**src/rtl/spi_access_arbiter_pkg.sv**
```systemverilog
// Shared types and constants for the HDP SPI access arbiter.
package spi_arb_pkg;

   localparam int unsigned ADDR_W = 7;
   localparam int unsigned DATA_W = 8;

   typedef enum logic [1:0] {
      s_IDLE,
      s_ISSUE,
      s_WAIT,
      s_COMPLETE
   } arb_state_t;

   // HDP register map entries used by the requesters
   localparam logic [ADDR_W-1:0] HDP_REG_MODE    = 7'h01;
   localparam logic [ADDR_W-1:0] HDP_REG_SROW_LO = 7'h06;
   localparam logic [ADDR_W-1:0] HDP_REG_SROW_HI = 7'h07;
   localparam logic [ADDR_W-1:0] HDP_REG_SCMD    = 7'h08;
   localparam logic [ADDR_W-1:0] HDP_REG_CLOCK   = 7'h09;
   localparam logic [ADDR_W-1:0] HDP_REG_CONFIG  = 7'h78;

endpackage

```
**src/rtl/spi_access_arbiter_if.sv**
```systemverilog
// Requester and SPI-engine signal bundle for spi_access_arbiter.
interface spi_access_arbiter_if
   import spi_arb_pkg::*;
#(
   parameter int unsigned NUM_REQ = 3
);

   logic [NUM_REQ-1:0]        i_req;
   logic [NUM_REQ-1:0]        i_write;
   logic [ADDR_W*NUM_REQ-1:0] i_addr;
   logic [DATA_W*NUM_REQ-1:0] i_wdata;
   logic [NUM_REQ-1:0]        o_grant;
   logic [NUM_REQ-1:0]        o_done;
   logic [DATA_W-1:0]         o_rdata;
   logic                      o_error;
   logic                      o_spiTxBegin;
   logic [ADDR_W-1:0]         o_spiTxAddress;
   logic [DATA_W-1:0]         o_spiTxData;
   logic                      o_spiRxBegin;
   logic [ADDR_W-1:0]         o_spiRxAddress;
   logic                      i_spiTxBusy;
   logic                      i_spiRxBusy;
   logic                      i_spiTxDone;
   logic                      i_spiRxDone;
   logic [DATA_W-1:0]         i_spiRxData;

   modport slave (
      input  i_req, i_write, i_addr, i_wdata,
      input  i_spiTxBusy, i_spiRxBusy, i_spiTxDone, i_spiRxDone, i_spiRxData,
      output o_grant, o_done, o_rdata, o_error,
      output o_spiTxBegin, o_spiTxAddress, o_spiTxData, o_spiRxBegin, o_spiRxAddress
   );

   modport master (
      output i_req, i_write, i_addr, i_wdata,
      output i_spiTxBusy, i_spiRxBusy, i_spiTxDone, i_spiRxDone, i_spiRxData,
      input  o_grant, o_done, o_rdata, o_error,
      input  o_spiTxBegin, o_spiTxAddress, o_spiTxData, o_spiRxBegin, o_spiRxAddress
   );

endinterface

```
**src/rtl/spi_access_arbiter_rr_priority_pick.sv**
```systemverilog
// Combinational round-robin search: first set request above ptr_i, wrapping.
module rr_priority_pick #(
   parameter int unsigned NUM_REQ = 3,
   localparam int unsigned IDX_W  = $clog2(NUM_REQ)
) (
   input  logic [NUM_REQ-1:0] req_i,
   input  logic [IDX_W-1:0]   ptr_i,
   output logic [NUM_REQ-1:0] gnt_o,
   output logic [IDX_W-1:0]   idx_o,
   output logic               valid_o
);

   int unsigned k;

   // ptr_i itself is searched last, giving the last winner lowest priority
   always_comb begin
      gnt_o   = '0;
      idx_o   = '0;
      valid_o = 1'b0;
      k       = 0;
      for (int unsigned i = 1; i <= NUM_REQ; i++) begin
         k = (32'(ptr_i) + i) % NUM_REQ;
         if (!valid_o && req_i[k]) begin
            gnt_o[k] = 1'b1;
            idx_o    = IDX_W'(k);
            valid_o  = 1'b1;
         end
      end
   end

endmodule

```
**src/rtl/spi_access_arbiter.sv**
```systemverilog
// Round-robin sharer of the HDP register-access SPI engine.
// Optional WAIT timeout abort enabled by defining SPI_ARB_TIMEOUT_EN.
module spi_access_arbiter
   import spi_arb_pkg::*;
#(
   parameter int unsigned NUM_REQ        = 3,
   parameter int unsigned TIMEOUT_CYCLES = 4000000
) (
   input logic                 i_clock,
   input logic                 i_resetN,
   spi_access_arbiter_if.slave bus
);

   localparam int unsigned IDX_W = $clog2(NUM_REQ);

   arb_state_t          state_q, state_d;
   logic [IDX_W-1:0]    ptr_q, ptr_d;
   logic [IDX_W-1:0]    idx_q, idx_d;
   logic                write_q, write_d;
   logic [ADDR_W-1:0]   addr_q, addr_d;
   logic [DATA_W-1:0]   wdata_q, wdata_d;
   logic [NUM_REQ-1:0]  grant_q, grant_d;
   logic [NUM_REQ-1:0]  done_q, done_d;
   logic [DATA_W-1:0]   rdata_q, rdata_d;
   logic                txb_q, txb_d;
   logic                rxb_q, rxb_d;

   logic [NUM_REQ-1:0]  pick_gnt;
   logic [IDX_W-1:0]    pick_idx;
   logic                pick_valid;

`ifdef SPI_ARB_TIMEOUT_EN
   localparam int unsigned CNT_W = $clog2(TIMEOUT_CYCLES + 1);
   logic [CNT_W-1:0]    cnt_q, cnt_d;
   logic                error_q, error_d;
`endif

   rr_priority_pick #(.NUM_REQ(NUM_REQ)) u_pick (
      .req_i   (bus.i_req),
      .ptr_i   (ptr_q),
      .gnt_o   (pick_gnt),
      .idx_o   (pick_idx),
      .valid_o (pick_valid)
   );

   always_ff @(posedge i_clock or negedge i_resetN) begin
      if (!i_resetN) begin
         state_q <= s_IDLE;
         ptr_q   <= IDX_W'(NUM_REQ - 1);
         idx_q   <= '0;
         write_q <= 1'b0;
         addr_q  <= '0;
         wdata_q <= '0;
         grant_q <= '0;
         done_q  <= '0;
         rdata_q <= '0;
         txb_q   <= 1'b0;
         rxb_q   <= 1'b0;
`ifdef SPI_ARB_TIMEOUT_EN
         cnt_q   <= '0;
         error_q <= 1'b0;
`endif
      end else begin
         state_q <= state_d;
         ptr_q   <= ptr_d;
         idx_q   <= idx_d;
         write_q <= write_d;
         addr_q  <= addr_d;
         wdata_q <= wdata_d;
         grant_q <= grant_d;
         done_q  <= done_d;
         rdata_q <= rdata_d;
         txb_q   <= txb_d;
         rxb_q   <= rxb_d;
`ifdef SPI_ARB_TIMEOUT_EN
         cnt_q   <= cnt_d;
         error_q <= error_d;
`endif
      end
   end

   always_comb begin
      state_d = state_q;
      ptr_d   = ptr_q;
      idx_d   = idx_q;
      write_d = write_q;
      addr_d  = addr_q;
      wdata_d = wdata_q;
      grant_d = grant_q;
      rdata_d = rdata_q;
      done_d  = '0;
      txb_d   = 1'b0;
      rxb_d   = 1'b0;
`ifdef SPI_ARB_TIMEOUT_EN
      cnt_d   = cnt_q;
      error_d = 1'b0;
`endif
      unique case (state_q)
         s_IDLE: begin
            if (pick_valid && !bus.i_spiTxBusy && !bus.i_spiRxBusy) begin
               idx_d   = pick_idx;
               write_d = bus.i_write[pick_idx];
               addr_d  = bus.i_addr[ADDR_W*pick_idx +: ADDR_W];
               wdata_d = bus.i_wdata[DATA_W*pick_idx +: DATA_W];
               grant_d = pick_gnt;
               txb_d   = bus.i_write[pick_idx];
               rxb_d   = !bus.i_write[pick_idx];
               state_d = s_ISSUE;
            end
         end
         s_ISSUE: begin
`ifdef SPI_ARB_TIMEOUT_EN
            cnt_d = '0;
`endif
            state_d = s_WAIT;
         end
         s_WAIT: begin
            if (write_q ? bus.i_spiTxDone : bus.i_spiRxDone) begin
               rdata_d        = write_q ? '0 : bus.i_spiRxData;
               done_d[idx_q]  = 1'b1;
               state_d        = s_COMPLETE;
            end
`ifdef SPI_ARB_TIMEOUT_EN
            else if (cnt_q == CNT_W'(TIMEOUT_CYCLES - 1)) begin
               rdata_d       = '0;
               error_d       = 1'b1;
               done_d[idx_q] = 1'b1;
               state_d       = s_COMPLETE;
            end else begin
               cnt_d = cnt_q + 1'b1;
            end
`endif
         end
         s_COMPLETE: begin
            ptr_d   = idx_q;
            grant_d = '0;
            state_d = s_IDLE;
         end
         default: state_d = s_IDLE;
      endcase
   end

   assign bus.o_grant        = grant_q;
   assign bus.o_done         = done_q;
   assign bus.o_rdata        = rdata_q;
   assign bus.o_spiTxBegin   = txb_q;
   assign bus.o_spiTxAddress = addr_q;
   assign bus.o_spiTxData    = wdata_q;
   assign bus.o_spiRxBegin   = rxb_q;
   assign bus.o_spiRxAddress = addr_q;
`ifdef SPI_ARB_TIMEOUT_EN
   assign bus.o_error        = error_q;
`else
   assign bus.o_error        = 1'b0;
`endif

endmodule
```
**src/flat_wrapper.sv**
```systemverilog
// flat-port wrapper written by rule: the top's interface ports become plain ports
module spi_access_arbiter_flat import spi_arb_pkg::*;
#(
   parameter int unsigned NUM_REQ        = 3,
   parameter int unsigned TIMEOUT_CYCLES = 4000000
)
  (i_clock, i_resetN, bus_i_req, bus_i_write, bus_i_addr, bus_i_wdata, bus_i_spiTxBusy, bus_i_spiRxBusy, bus_i_spiTxDone, bus_i_spiRxDone, bus_i_spiRxData, bus_o_grant, bus_o_done, bus_o_rdata, bus_o_error, bus_o_spiTxBegin, bus_o_spiTxAddress, bus_o_spiTxData, bus_o_spiRxBegin, bus_o_spiRxAddress);
  spi_access_arbiter_if #(.NUM_REQ(NUM_REQ)) bus_i ();
  input logic i_clock;
  input logic i_resetN;
  input wire logic [$bits(bus_i.i_req)-1:0] bus_i_req;
  input wire logic [$bits(bus_i.i_write)-1:0] bus_i_write;
  input wire logic [$bits(bus_i.i_addr)-1:0] bus_i_addr;
  input wire logic [$bits(bus_i.i_wdata)-1:0] bus_i_wdata;
  input wire logic [$bits(bus_i.i_spiTxBusy)-1:0] bus_i_spiTxBusy;
  input wire logic [$bits(bus_i.i_spiRxBusy)-1:0] bus_i_spiRxBusy;
  input wire logic [$bits(bus_i.i_spiTxDone)-1:0] bus_i_spiTxDone;
  input wire logic [$bits(bus_i.i_spiRxDone)-1:0] bus_i_spiRxDone;
  input wire logic [$bits(bus_i.i_spiRxData)-1:0] bus_i_spiRxData;
  output wire logic [$bits(bus_i.o_grant)-1:0] bus_o_grant;
  output wire logic [$bits(bus_i.o_done)-1:0] bus_o_done;
  output wire logic [$bits(bus_i.o_rdata)-1:0] bus_o_rdata;
  output wire logic [$bits(bus_i.o_error)-1:0] bus_o_error;
  output wire logic [$bits(bus_i.o_spiTxBegin)-1:0] bus_o_spiTxBegin;
  output wire logic [$bits(bus_i.o_spiTxAddress)-1:0] bus_o_spiTxAddress;
  output wire logic [$bits(bus_i.o_spiTxData)-1:0] bus_o_spiTxData;
  output wire logic [$bits(bus_i.o_spiRxBegin)-1:0] bus_o_spiRxBegin;
  output wire logic [$bits(bus_i.o_spiRxAddress)-1:0] bus_o_spiRxAddress;
  assign bus_i.i_req = bus_i_req;
  assign bus_i.i_write = bus_i_write;
  assign bus_i.i_addr = bus_i_addr;
  assign bus_i.i_wdata = bus_i_wdata;
  assign bus_i.i_spiTxBusy = bus_i_spiTxBusy;
  assign bus_i.i_spiRxBusy = bus_i_spiRxBusy;
  assign bus_i.i_spiTxDone = bus_i_spiTxDone;
  assign bus_i.i_spiRxDone = bus_i_spiRxDone;
  assign bus_i.i_spiRxData = bus_i_spiRxData;
  assign bus_o_grant = bus_i.o_grant;
  assign bus_o_done = bus_i.o_done;
  assign bus_o_rdata = bus_i.o_rdata;
  assign bus_o_error = bus_i.o_error;
  assign bus_o_spiTxBegin = bus_i.o_spiTxBegin;
  assign bus_o_spiTxAddress = bus_i.o_spiTxAddress;
  assign bus_o_spiTxData = bus_i.o_spiTxData;
  assign bus_o_spiRxBegin = bus_i.o_spiRxBegin;
  assign bus_o_spiRxAddress = bus_i.o_spiRxAddress;
  spi_access_arbiter #(.NUM_REQ(NUM_REQ), .TIMEOUT_CYCLES(TIMEOUT_CYCLES)) u_core (.i_clock(i_clock), .i_resetN(i_resetN), .bus(bus_i));
endmodule
```
**config.mk**
```make
export PLATFORM = asap7
export DESIGN_NAME = spi_access_arbiter_flat
export DESIGN_NICKNAME = d
export VERILOG_FILES = /design/src/rtl/spi_access_arbiter_pkg.sv /design/src/rtl/spi_access_arbiter_if.sv /design/src/rtl/spi_access_arbiter_rr_priority_pick.sv /design/src/rtl/spi_access_arbiter.sv /design/src/flat_wrapper.sv
export SDC_FILE = /design/constraint.sdc
export NUM_CORES = 1
export LEC_CHECK = 0
export BUFFER_PORTS_ARGS = -buffer_cell BUFx2_ASAP7_75t_R
export CORE_MARGIN = 1
export CORE_UTILIZATION = 49
export CORNER = BC
export CTS_CLUSTER_SIZE = 25
export DETAILED_ROUTE_END_ITERATION = 16
export PLACE_DENSITY = 0.81
export SETUP_SLACK_MARGIN = 5.0
export SLEW_MARGIN = 15
export SYNTH_ARGS = -nofsm -noshare
export SYNTH_HDL_FRONTEND = slang
export SYNTH_HIERARCHICAL = 1
export SYNTH_MINIMUM_KEEP_SIZE = 0
export SYNTH_SLANG_ARGS = --single-unit
export TNS_END_PERCENT = 20
```
**constraint.sdc**
```tcl
# times in ps, capacitances in fF
create_clock -name i_clock -period 328 [get_ports i_clock]
set_clock_uncertainty 15 [all_clocks]
set_input_delay 16.4 -clock i_clock [delete_from_list [all_inputs] [get_ports i_clock]]
set_output_delay 16.4 -clock i_clock [all_outputs]
set_load 1 [all_outputs]
```
**asap7_excerpts/config.mk**
```make
# From asap7/config.mk (excerpt)
# The design's config.mk overrides what is set with ?=.
export DONT_USE_CELLS          = *x1p*_ASAP7* *xp*_ASAP7*
export DONT_USE_CELLS          += SDF* ICG*
export IO_PLACER_H             ?= M4
export IO_PLACER_V             ?= M5
export MIN_ROUTING_LAYER       ?= M2
export MIN_CLK_ROUTING_LAYER   ?= M4
export MAX_ROUTING_LAYER       ?= M7
```
**asap7_excerpts/tech.lef**
```lef
# From asap7/lef/asap7_tech_1x_201209.lef (excerpt)
LAYER M2
  TYPE ROUTING ;
  DIRECTION HORIZONTAL ;
  WIDTH 0.018 ;
  PITCH 0.045 0.036 ;
END M2
LAYER M3
  TYPE ROUTING ;
  DIRECTION VERTICAL ;
  PITCH 0.036 ;
  WIDTH 0.018 ;
END M3
LAYER M4
  TYPE ROUTING ;
  DIRECTION HORIZONTAL ;
  PITCH 0.048 ;
  WIDTH 0.024 ;
END M4
LAYER M5
  TYPE ROUTING ;
  DIRECTION VERTICAL ;
  PITCH 0.048 ;
  WIDTH 0.024 ;
END M5
LAYER M6
  TYPE ROUTING ;
  DIRECTION HORIZONTAL ;
  PITCH 0.064 ;
  WIDTH 0.032 ;
END M6
LAYER M7
  TYPE ROUTING ;
  DIRECTION VERTICAL ;
  PITCH 0.064 ;
  WIDTH 0.032 ;
  TYPE ROUTING ;
  DIRECTION VERTICAL ;
END M7
# From asap7/lef/asap7sc7p5t_28_R_1x_220121a.lef (excerpt)
SITE asap7sc7p5t
  CLASS CORE ;
  SIZE 0.054 BY 0.270 ;
END asap7sc7p5t
```
**asap7_excerpts/setRC.tcl**
```tcl
# From asap7/setRC.tcl (excerpt)
# Resistance in kohm and capacitance in fF, per um of wire. Final timing uses extracted values instead.
set_layer_rc -layer M2 -resistance 4.62311E-02 -capacitance 1.84542E-01
set_layer_rc -layer M3 -resistance 3.63251E-02 -capacitance 1.53955E-01
set_layer_rc -layer M4 -resistance 2.03083E-02 -capacitance 1.89434E-01
set_layer_rc -layer M5 -resistance 1.93005E-02 -capacitance 1.71593E-01
set_layer_rc -layer M6 -resistance 1.18619E-02 -capacitance 1.76146E-01
set_layer_rc -layer M7 -resistance 1.25311E-02 -capacitance 1.47030E-01
set_wire_rc -signal -resistance 3.23151E-02 -capacitance 1.73323E-01
set_wire_rc -clock -resistance 5.13971E-02 -capacitance 1.44549E-01
```
**asap7_excerpts/cells.lib**
```liberty
/* Parts of the Liberty data used for synthesis and timing (excerpt, values as in the source).
   Cells: for some kinds of gate, the type with the most instances after synthesis (run 1). Some
   cells of the worst setup path after synthesis (run 1) are included. Some of that path's arcs have
   their delay table, in full. The other tables are samples, cut to their first index points. Units
   and nominal conditions, the same in each file, are given once. Other cells, attributes and tables
   are omitted. */
/* asap7/lib/NLDM/asap7sc7p5t_AO_RVT_FF_nldm_211120.lib.gz */
library (asap7sc7p5t_AO_RVT_FF_nldm_211120) {
  delay_model : table_lookup;
  capacitive_load_unit (1,ff);
  leakage_power_unit : "1pW";
  time_unit : "1ps";
  voltage_unit : "1V";
  nom_temperature : 0;
  nom_voltage : 0.77;
  operating_conditions (PVT_0P77V_0C) {
    process : 1;
    temperature : 0;
    voltage : 0.77;
  }
  lu_table_template (delay_template_7x7_x1) {
    variable_1 : input_net_transition;
    variable_2 : total_output_net_capacitance;
  }
  power_lut_template (power_template_7x7_x1) {
    variable_1 : input_transition_time;
    variable_2 : total_output_net_capacitance;
  }
  cell (AO21x1_ASAP7_75t_R) {
    area : 0.08748;
    leakage_power () {
      value : 82.0151;
    }
    pin (Y) {
      direction : output;
      function : "(A1 * A2) + (B)";
      timing () {
        related_pin : "A1";
        timing_sense : positive_unate;
        timing_type : combinational;
        cell_rise (delay_template_7x7_x1) {
          index_1 ("5, 10, 20, 40, 80, 160, 320");
          index_2 ("0.72, 1.44, 2.88, 5.76, 11.52, 23.04, 46.08");
          values ( \
            "12.3055, 14.5756, 18.6417, 26.3407, 41.4758, 71.6442, 131.91", \
            "13.1817, 15.4555, 19.5162, 27.1924, 42.3259, 72.4991, 132.773", \
            "14.6324, 16.9478, 21.0517, 28.7675, 43.9163, 74.0792, 134.357", \
            "16.6418, 18.9863, 23.1403, 30.9362, 46.1613, 76.3499, 136.627", \
            "19.4189, 21.8306, 26.0481, 33.8641, 49.1102, 79.3977, 139.703", \
            "22.4473, 25.0522, 29.416, 37.2563, 52.5083, 82.8766, 143.398", \
            "24.9463, 27.905, 32.6417, 40.7703, 56.2426, 86.6612, 147.136" \
          );
        }
      }
      internal_power () {
        related_pin : "B";
        when : "(!A1 * !A2)";
        rise_power (power_template_7x7_x1) {
          index_1 ("5, 10");
          index_2 ("0.72, 1.44");
          values ( \
            "0.124563, 0.130423", \
            "0.118582, 0.123404" \
          );
        }
      }
    }
    pin (A1) {
      direction : input;
      capacitance : 0.620008;
    }
    pin (A2) {
      direction : input;
      capacitance : 0.634173;
    }
    pin (B) {
      direction : input;
      capacitance : 0.634463;
    }
  }
}
/* asap7/lib/NLDM/asap7sc7p5t_INVBUF_RVT_FF_nldm_220122.lib.gz */
library (asap7sc7p5t_INVBUF_RVT_FF_nldm_211120) {
  lu_table_template (delay_template_7x7_x1) {
    variable_1 : input_net_transition;
    variable_2 : total_output_net_capacitance;
  }
  cell (BUFx2_ASAP7_75t_R) {
    area : 0.0729;
    pin (Y) {
      direction : output;
      function : "A";
      timing () {
        related_pin : "A";
        timing_sense : positive_unate;
        timing_type : combinational;
        cell_fall (delay_template_7x7_x1) {
          index_1 ("5, 10, 20, 40, 80, 160, 320");
          index_2 ("1.44, 2.88, 5.76, 11.52, 23.04, 46.08, 92.16");
          values ( \
            "13.3951, 15.6055, 19.421, 26.363, 39.8217, 66.6058, 120.096", \
            "15.033, 17.2451, 21.0313, 27.9712, 41.4448, 68.2199, 121.71", \
            "18.1586, 20.3794, 24.1683, 31.066, 44.5322, 71.325, 124.821", \
            "22.9131, 25.2633, 29.1814, 36.1697, 49.6531, 76.4239, 129.922", \
            "29.5341, 32.0679, 36.0939, 43.2757, 56.7233, 83.4518, 136.725", \
            "38.7051, 41.5085, 45.8997, 53.2235, 66.7106, 93.3994, 146.873", \
            "51.8613, 55.0698, 59.9474, 67.7138, 81.4166, 108.192, 161.789" \
          );
        }
      }
    }
    pin (A) {
      direction : input;
      capacitance : 0.577042;
    }
  }
  cell (INVx1_ASAP7_75t_R) {
    area : 0.04374;
    leakage_power () {
      value : 32.6162;
    }
    pin (Y) {
      direction : output;
      function : "!A";
    }
    pin (A) {
      direction : input;
      capacitance : 0.683716;
    }
  }
}
/* asap7/lib/NLDM/asap7sc7p5t_OA_RVT_FF_nldm_211120.lib.gz */
library (asap7sc7p5t_OA_RVT_FF_nldm_211120) {
  cell (OA21x2_ASAP7_75t_R) {
    area : 0.10206;
    leakage_power () {
      value : 118.393;
    }
    pin (Y) {
      direction : output;
      function : "(A1 * B) + (A2 * B)";
    }
    pin (A1) {
      direction : input;
      capacitance : 0.618357;
    }
    pin (A2) {
      direction : input;
      capacitance : 0.64849;
    }
    pin (B) {
      direction : input;
      capacitance : 0.636321;
    }
  }
}
/* asap7/lib/NLDM/asap7sc7p5t_SEQ_RVT_FF_nldm_220123.lib */
library (asap7sc7p5t_SEQ_RVT_FF_nldm_220123) {
  power_lut_template (passive_power_template_7x1) {
    variable_1 : input_transition_time;
  }
  cell (DFFASRHQNx1_ASAP7_75t_R) {
    area : 0.37908;
    leakage_power () {
      value : 190.671;
    }
    pin (QN) {
      direction : output;
      function : "IQN";
    }
    pin (CLK) {
      direction : input;
      capacitance : 0.503152;
      internal_power () {
        when : "(!D * !RESETN * !SETN * !QN)";
        rise_power (passive_power_template_7x1) {
          index_1 ("5, 10");
          values ( \
            "0.3345, 0.32966" \
          );
        }
      }
    }
    pin (D) {
      direction : input;
      capacitance : 0.623429;
    }
    pin (RESETN) {
      direction : input;
      capacitance : 0.802909;
    }
    pin (SETN) {
      direction : input;
      capacitance : 1.16446;
    }
    ff (IQN,IQNN) {
      clear : "!SETN";
      clocked_on : "CLK";
      next_state : "!D";
      preset : "!RESETN";
    }
  }
}
```
== Use of the excerpt's cells after synthesis (run 1) ==
Cells by type
  INVx1: number 41, area of all instances 1.793 um^2
  DFFASRHQNx1: number 38, area of all instances 14.405 um^2
  AO21x1: number 28, area of all instances 2.449 um^2
  OA21x2: number 23, area of all instances 2.347 um^2
  BUFx2: number 21, area of all instances 1.531 um^2
  other types (24): number 80, area of all instances 8.777 um^2
  all cells: number 231, area of all instances 31.303 um^2

== Slew, load and delay along the worst setup path after synthesis (run 1) ==
OpenSTA, ideal clock, no wires.
Launch
  path type: flip-flop to flip-flop
  clock arrival at the launching flip-flop: 0.0 ps
Arc by arc
  DFFASRHQNx1: arc CLK->QN, edge in and out rise->rise, input transition 0.0 ps, fanout 1, output load 0.68 fF, arc delay 35.3 ps, output arrival 35.3 ps
  INVx1: arc A->Y, edge in and out rise->fall, input transition 13.2 ps, fanout 5, output load 3.85 fF, arc delay 14.6 ps, output arrival 49.8 ps
  INVx1: arc A->Y, edge in and out fall->rise, input transition 21.2 ps, fanout 3, output load 2.21 fF, arc delay 14.2 ps, output arrival 64.1 ps
  AO21x1: arc A1->Y, edge in and out rise->rise, input transition 18.1 ps, fanout 1, output load 0.96 fF, arc delay 15.1 ps, output arrival 79.2 ps
  AOI221x1: arc B1->Y, edge in and out rise->fall, input transition 9.4 ps, fanout 2, output load 1.20 fF, arc delay 13.5 ps, output arrival 92.7 ps
  BUFx2: arc A->Y, edge in and out fall->fall, input transition 24.0 ps, fanout 1, output load 0.58 fF, arc delay 17.8 ps, output arrival 110.4 ps
  BUFx2: arc A->Y, edge in and out fall->fall, input transition 5.5 ps, fanout 9, output load 6.44 fF, arc delay 20.4 ps, output arrival 130.9 ps
  INVx3: arc A->Y, edge in and out fall->rise, input transition 18.9 ps, fanout 9, output load 5.51 fF, arc delay 12.4 ps, output arrival 143.2 ps
  AND2x2: arc B->Y, edge in and out rise->rise, input transition 15.5 ps, fanout 6, output load 2.97 fF, arc delay 20.1 ps, output arrival 163.3 ps
  BUFx2: arc A->Y, edge in and out rise->rise, input transition 13.0 ps, fanout 10, output load 4.87 fF, arc delay 20.3 ps, output arrival 183.7 ps
  AO221x1: arc A2->Y, edge in and out rise->rise, input transition 17.5 ps, fanout 1, output load 0.64 fF, arc delay 21.8 ps, output arrival 205.5 ps
  OA21x2: arc B->Y, edge in and out rise->rise, input transition 9.3 ps, fanout 1, output load 0.62 fF, arc delay 15.6 ps, output arrival 221.1 ps
At the end point
  arrival time: 221.1 ps
  required time: 298.3 ps
  setup slack: 77.3 ps

==> qor.yml, run 1 <==
number_of_slew_limit_violations_in_the_final_report: 0
worst-r2r-setup-slack_ps: 60
number_of_library_cell_types_mapped_by_synthesis: 29
clock_tree.root_cell: "BUFx2_ASAP7_75t_R"
powerDensity_mw_per_mm2: 19100
route.m4.wl_um: 82
yosys.area_share.xor_xnor: 0.00512
sort_of_element_at_the_start_of_the_critical_path: "flop"
hold_class: "input pin to flop"
finalWeightedCongestion: 0.536
unrepaired_setup_endpoints_after_global_routing: "no"
io_pins: 104
worst_ep_arrival_time_ps: 288
synth-compound-area-share: 0.253
initial_core_util: 0.504
grt_remaining_overflow: 0
place.port_buffers: 102
dpl-instance-area_um2: 40.1
seq_area_frac_synth: 0.460
num_vias: 2824
post_route_cells_drive_above_1_share: 0.544
drtIter0Drc: 56
timing_worst_slew_pin_value_ps: 119
detailroute.wirelength.m3_um: 352
grt_pass1_wl_mm: 1.20
fp.dieW_um: 9.99
data_required_critical_path_ps: 348
cts-resized-gates: 0
standard_cell_core_area_um2: 62.2
drcViolationCount: 0
cpLargestDelayFamily: "flip-flops"
clock_latency_ps: 39
critPathMaxStageDelay_ps: 71
status: "finished, final reports clean"
maximum_number_of_pins_on_one_net_before_global_route_repair: 38
postSynth.topFlopCell: "DFFASRHQNx1_ASAP7_75t_R"
max_vdd_drop_mv: 4.35
flow.area_growth_from_synthesis_pct: 46.5
synth_fa_ha_area_frac: 0
critical_path_buf_inv_count: 3
ctsHtreeMaxLevel: 2
achievable-frequency_mhz: 3730
postSynthRegisterBits: 38
async_reset_ff_frac: 1.00
highest_metal_layer_with_signal_wires: "M5"
post_drt_wl_per_cell_um: 1.55
post-route-min-period_ps: 268
post_synth.cell_area_avg_um2: 0.136
m2_wire_length_um: 248
place_hpwl_um: 535
finalSetupViolCount: 0
postSynthCellCount: 231
p_leak_nw: 22.5
drv.max_cap_violation_count: 0
drt_wl_total_um: 745
hold_viol_final: 0
n_antenna_cell: 0
antenna_nets_post_route: 0
grt.total_usage: 0.0935
critPathSlowestCell: "DFFASRHQNx1_ASAP7_75t_R"
dr.pass1.iters: 4
end_kind: "flop"
die-height_um: 9.99
post_synth_instance_area_um2: 31.3
worstSetupPathType: "flop to flop"
numCtsBuffers: 5
clock_tree_from_tritoncts: "done"
critical_path.max_fanout: 14
clock-sinks: 38
synthesis.yosys.warnings: 34
critical_path.cell_chain: "INVx1, OR5x1, BUFx3, AO221x1, BUFx2, OA21x2"
detail_route.vias_per_cell: 5.87
row_count: 29
finish.instance_area_um2: 45.9
vias_in_the_first_global_route: 2771
die_area_um2: 99.8
portion_of_the_clock_cycle_consumed_by_the_worst_path_in_the_final_layout: 0.817
path_clk_slew_ps: 26
max_slew_margin: 0.629
synth_comb_area_leader: "compound AO/OA/AOI/OAI gates"
nNetsFinal: 487
tns_ps: 0
cts_buffer_depth: 2
yosys.area_share.simple: 0.143
-- Yosys cell counts (all sizes together) (3+ instances only) --
master	count	share of area
AND2	21	0.059
OA21	23	0.075
AO221	15	0.070
OR3	3	0.0084
AO21	28	0.078
OAI21	3	0.011
BUF	25	0.069
INV	45	0.067
AND5	8	0.030
NOR2	3	0.0084
AND3	4	0.011
DFFASRHQN	38	0.46
NAND2	5	0.014
-- layer usage --
metal,global-route usage,vias up
M7,0,-
M6,0,0
M5,0.0540,0
M4,0.0337,78
M3,0.187,203
M2,0.184,1435
M1,-,1108
-- placed cells by master, fill, tap and decap left out, drive strengths merged --
cell type	n
INV	45
TIEHI	38
OR5	1
NOR2	3
BUF	180
NAND2	5
AND5	8
AO221	15
TIELO	1
AOI221	1
AO22	1
AO21	28
OAI21	3
OA211	1
DFFASRHQN	38
OR3	3
OA21	23
AND3	4
AND2	21
NOR3	1
AND4	1
XOR2	1
OAI22	1
-- logic make-up after synthesis --
logic type | count (synthesis)
AO/OA/AOI/OAI | 73
buffers and inverters | 70
AND/OR/NAND/NOR | 47
flip-flops | 38
other | 2
XOR/XNOR | 1
-- metrics by stage --
step	util	cells	power [mW]	setup slack (ps)	hold slack (ps)
final	0.738	481	0.874	60.2	2.49
after CTS	0.737	480	0.874	64.6	0.138
after global routing	0.738	481	0.904	54.2	2.07
after floorplan	-	268	0.645	77.3	-24.4
after detailed placement	0.644	405	0.737	80.3	25.9
after global placement	0.644	405	0.731	83.0	26.2
-- cell type report --
class / instances / area (µm²)
clock buffers: 8 / 0.846
well taps: 58 / 1.69
repair buffers: 172 / 12.6
inverters: 45 / 2.08
multi-input cells: 121 / 12.6
fillers: 344 / 16.3
flip-flops and latches: 38 / 14.4
tie cells: 39 / 1.71
-- worst register-to-register path, stage delays in order, from the launching register on --
cell	delay, ps
DFFASRHQNx1_ASAP7_75t_R	71
INVx1_ASAP7_75t_R	23
OR5x1_ASAP7_75t_R	65
BUFx3_ASAP7_75t_R	36
AO221x1_ASAP7_75t_R	29
BUFx2_ASAP7_75t_R	14
OA21x2_ASAP7_75t_R	12
-- final timing paths --
| path | startpoint | to | cells past startpoint |
|---|---|---|---|
| setup / recovery | u_core/state_q[0]$_DFFE_PN0P_ | u_core/bus.o_spiTxData[3]$_DFFE_PN0P_ | 6 |
| hold / removal | bus_i_wdata[6] | u_core/bus.o_spiTxData[6]$_DFFE_PN0P_ | 4 |
| setup reg to reg | u_core/state_q[0]$_DFFE_PN0P_ | u_core/bus.o_spiTxData[3]$_DFFE_PN0P_ | 6 |
| hold reg to reg | u_core/bus.o_rdata[2]$_DFFE_PN0P_ | u_core/bus.o_rdata[2]$_DFFE_PN0P_ | 2 |
| max in group asynchronous | i_resetN | u_core/bus.o_spiTxData[7]$_DFFE_PN0P_ | 6 |
| min in group asynchronous | i_resetN | u_core/ptr_q[1]$_DFFE_PN1P_ | 6 |
-- state kept, by name, indices dropped and copies added (netlist names) --
name	cells
u_core/bus.o_rdata	8
u_core/bus.o_spiTxData	8
u_core/bus.o_spiRxAddress	7
u_core/bus.o_done	3
u_core/bus.o_grant	3
u_core/idx_q	2
u_core/ptr_q	2
u_core/state_q	2
u_core/bus.o_spiRxBegin	1
u_core/bus.o_spiTxBegin	1
u_core/write_q	1
-- where the power goes --
group          internal (mW)  switching, mW  leakage [nW]
sequential             0.268         0.0475          4.33
combinational          0.238          0.205          17.5
clock                 0.0586         0.0561         0.641
total                  0.565          0.309          22.5
-- timing repair --
item	in CTS	in global routing
hold buffers	67	1
endpoints found under the setup margin	0	0
hold endpoints to repair	64	1
setup buffers	0	0
(Power assumes the default switching activity.)
==> run 2: changes to the inputs <==
Clock period 328 ps to 260 ps, I/O delays scaled along.
==> run 2 against run 1 <==
Compared with the run above: worst setup slack worse by 44 ps; combinational power grew 32%; cell count is 4.2% higher; power grew 24%; via count grew 4.7%; count of clock-buffer cells in the layout decreased by 1; die area is the same; utilization increased by 2.1 points; design area is 2.9% higher; critical path type unchanged.
==> qor.yml, run 2 (synthesis results as in run 1) <==
status: "finished, final reports clean"
path_clk_slew_ps: 26  # about the same
cts-resized-gates: 0  # unchanged
drt_wl_total_um: 807  # +8.3%
grt_pass1_wl_mm: 1.26  # +4.6%
critPathLaunch: "u_core/ptr_q[0]$_DFFE_PN0P_"
tns_ps: 0  # unchanged
drtIter0Drc: 87  # +55%
numCtsBuffers: 5  # unchanged
ctsHtreeMaxLevel: 2  # unchanged
hold_class: "input pin to flop"
unrepaired_setup_endpoints_after_global_routing: "no"
nNetsFinal: 507  # +4.1%
clock-sinks: 38  # unchanged
data_required_critical_path_ps: 270  # -78 ps
clock_tree_from_tritoncts: "done"
nFillCells: 306  # -11%
dpl-instance-area_um2: 40.2  # +0.44%
sort_of_element_at_the_start_of_the_critical_path: "flop"
post_drt_wl_per_cell_um: 1.61  # +4.0%
flow.area_growth_from_synthesis_pct: 50.7
vias_in_the_first_global_route: 2850  # +2.9%
critical_path.max_fanout: 11  # -3
mostFrequentLayoutCell: "BUFx2_ASAP7_75t_R"
r2r-start: "u_core/ptr_q[0]$_DFFE_PN0P_"
route.m4.wl_um: 95  # +16%
hold_viol_final: 0  # unchanged
timing_worst_slew_pin_value_ps: 122  # +2.84 ps
finalWeightedCongestion: 0.533  # -0.58%
initial_core_util: 0.504  # unchanged
worstHoldStart: "bus_i_spiTxBusy"
worstSetupPathType: "flop to flop"
standard_cell_core_area_um2: 62.2  # unchanged
row_count: 29  # unchanged
number_of_slew_limit_violations_in_the_final_report: 0  # unchanged
max_slew_margin: 0.620  # -0.00889
achievable-frequency_mhz: 4100  # +9.9%
fin_hold_ws_ps: 4.21  # +1.72 ps
sink_of_the_worst_hold_path: "u_core/state_q[0]$_DFFE_PN0P_"
detail_route.vias_per_cell: 5.90  # +0.53%
worst-r2r-setup-slack_ps: 16  # -44 ps
drv.max_cap_violation_count: 0  # unchanged
cts_buffer_depth: 2  # unchanged
portion_of_the_clock_cycle_consumed_by_the_worst_path_in_the_final_layout: 0.937  # +0.121
io_pins: 104  # unchanged
m2_wire_length_um: 249  # +0.40%
powerDensity_mw_per_mm2: 23000  # +21%
antenna_nets_post_route: 0  # unchanged
clock_tree.root_cell: "BUFx2_ASAP7_75t_R"
post_route_cells_drive_above_1_share: 0.564  # +0.0206
total_power_mw: 1.09  # +24%
grt.total_usage: 0.0986  # +0.00505
place.port_buffers: 102  # unchanged
grt_remaining_overflow: 0  # unchanged
dr.pass1.iters: 4  # unchanged
finish.instance_area_um2: 47.2  # +2.9%
die_area_um2: 99.8  # unchanged
finalSetupViolCount: 0  # unchanged
place_hpwl_um: 527  # -1.4%
post-route-min-period_ps: 244  # -24.1 ps
detailroute.wirelength.m3_um: 397  # +13%
worst_ep_arrival_time_ps: 254  # -34 ps
clock_latency_ps: 39  # about the same
multi_input_comb_area_um2: 12.6  # unchanged
p_leak_nw: 22.6  # +0.73%
drcViolationCount: 0  # unchanged
leading_cell_types_in_the_layout_fill_and_taps_excluded: "BUFx2_ASAP7_75t_R, INVx1_ASAP7_75t_R, DFFASRHQNx1_ASAP7_75t_R, TIEHIx1_ASAP7_75t_R, AO21x1_ASAP7_75t_R"
die-height_um: 9.99  # unchanged
fp.dieW_um: 9.99  # unchanged
max_vdd_drop_mv: 5.30  # +22%
maximum_number_of_pins_on_one_net_before_global_route_repair: 38  # unchanged
area.sequential_um2: 14.4  # unchanged
hold_path_stages: 4  # unchanged
end_kind: "flop"
critical_path.reg2reg.endpoint: "u_core/bus.o_spiTxData[6]$_DFFE_PN0P_"
num_vias: 2957  # +4.7%
n_antenna_cell: 0  # unchanged
worst_r2r_path_depth: 10  # +4
-- run 2: cell count changes in the layout (fill, tap and decap cells not counted) --
cell and delta:
BUFx8_ASAP7_75t_R -1, BUFx12_ASAP7_75t_R -1, BUFx3_ASAP7_75t_R +4, INVx3_ASAP7_75t_R +1
BUFx2_ASAP7_75t_R +16, BUFx6f_ASAP7_75t_R +1
-- run 2: where the power goes --
part / leakage, nW / switching, mW / total, mW / internal, mW
combinational: 17.9 / 0.271 / 0.585 / 0.314
sequential: 4.33 / 0.0532 / 0.391 / 0.338
clock: 0.353 / 0.0719 / 0.110 / 0.0379
-- run 2: critical path: stages (launching register included) --
cell                     delay (ps)
DFFASRHQNx1_ASAP7_75t_R          42
INVx1_ASAP7_75t_R                15
INVx1_ASAP7_75t_R                16
AO21x1_ASAP7_75t_R               16
AOI221x1_ASAP7_75t_R             20
BUFx6f_ASAP7_75t_R               22
INVx3_ASAP7_75t_R                 8
BUFx3_ASAP7_75t_R                20
AO21x1_ASAP7_75t_R               16
AO221x1_ASAP7_75t_R              20
OA21x2_ASAP7_75t_R               16
-- run 2: metrics by stage --
| step | worst slack [ps] | instances | utilization |
|---|---|---|---|
| finish | 16.3 | 501 | 0.759 |
| global route | 8.70 | 501 | 0.759 |
| CTS | 10.6 | 495 | 0.750 |
| detailed placement | 15.1 | 407 | 0.647 |
| global placement | 21.0 | 407 | 0.647 |
| floorplan | 9.25 | 268 | - |
-- run 2: how the worst max path moves through the flow --
stage                                                     to  slack [ps]  depth (start not counted)
CTS                    u_core/bus.o_spiTxData[6]$_DFFE_PN0P_          11                          9
global route           u_core/bus.o_spiTxData[6]$_DFFE_PN0P_           9                         10
detailed placement                u_core/write_q$_DFFE_PN0P_          15                          8
global placement                  u_core/write_q$_DFFE_PN0P_          21                          8
finish                 u_core/bus.o_spiTxData[6]$_DFFE_PN0P_          16                         10
floorplan           u_core/bus.o_spiRxAddress[0]$_DFFE_PN0P_           9                         11
-- run 2: area by class of cell --
cell class,count,area share
Clock buffer,7,0.0108
Clock inverter,1,0.00155
Inverter,45,0.0442
Multi-Input combinational cell,121,0.266
Sequential cell,38,0.305
Tap cell,58,0.0358
Tie cell,39,0.0362
Timing Repair Buffer,192,0.300
-- run 2: timing repair --
action / 4_1_cts / 5_1_grt
endpoints found under the hold margin: 65 / 1
hold buffers: 80 / 2
endpoints found under the setup margin: 0 / 17
setup buffers: 0 / 3
-- run 2: per-layer routing --
metal,part of all wire,GRT usage
M2,0.31,0.194
M3,0.49,0.201
M4,0.12,0.0349
M5,0.081,0.0523
M6,0,0
M7,0,0
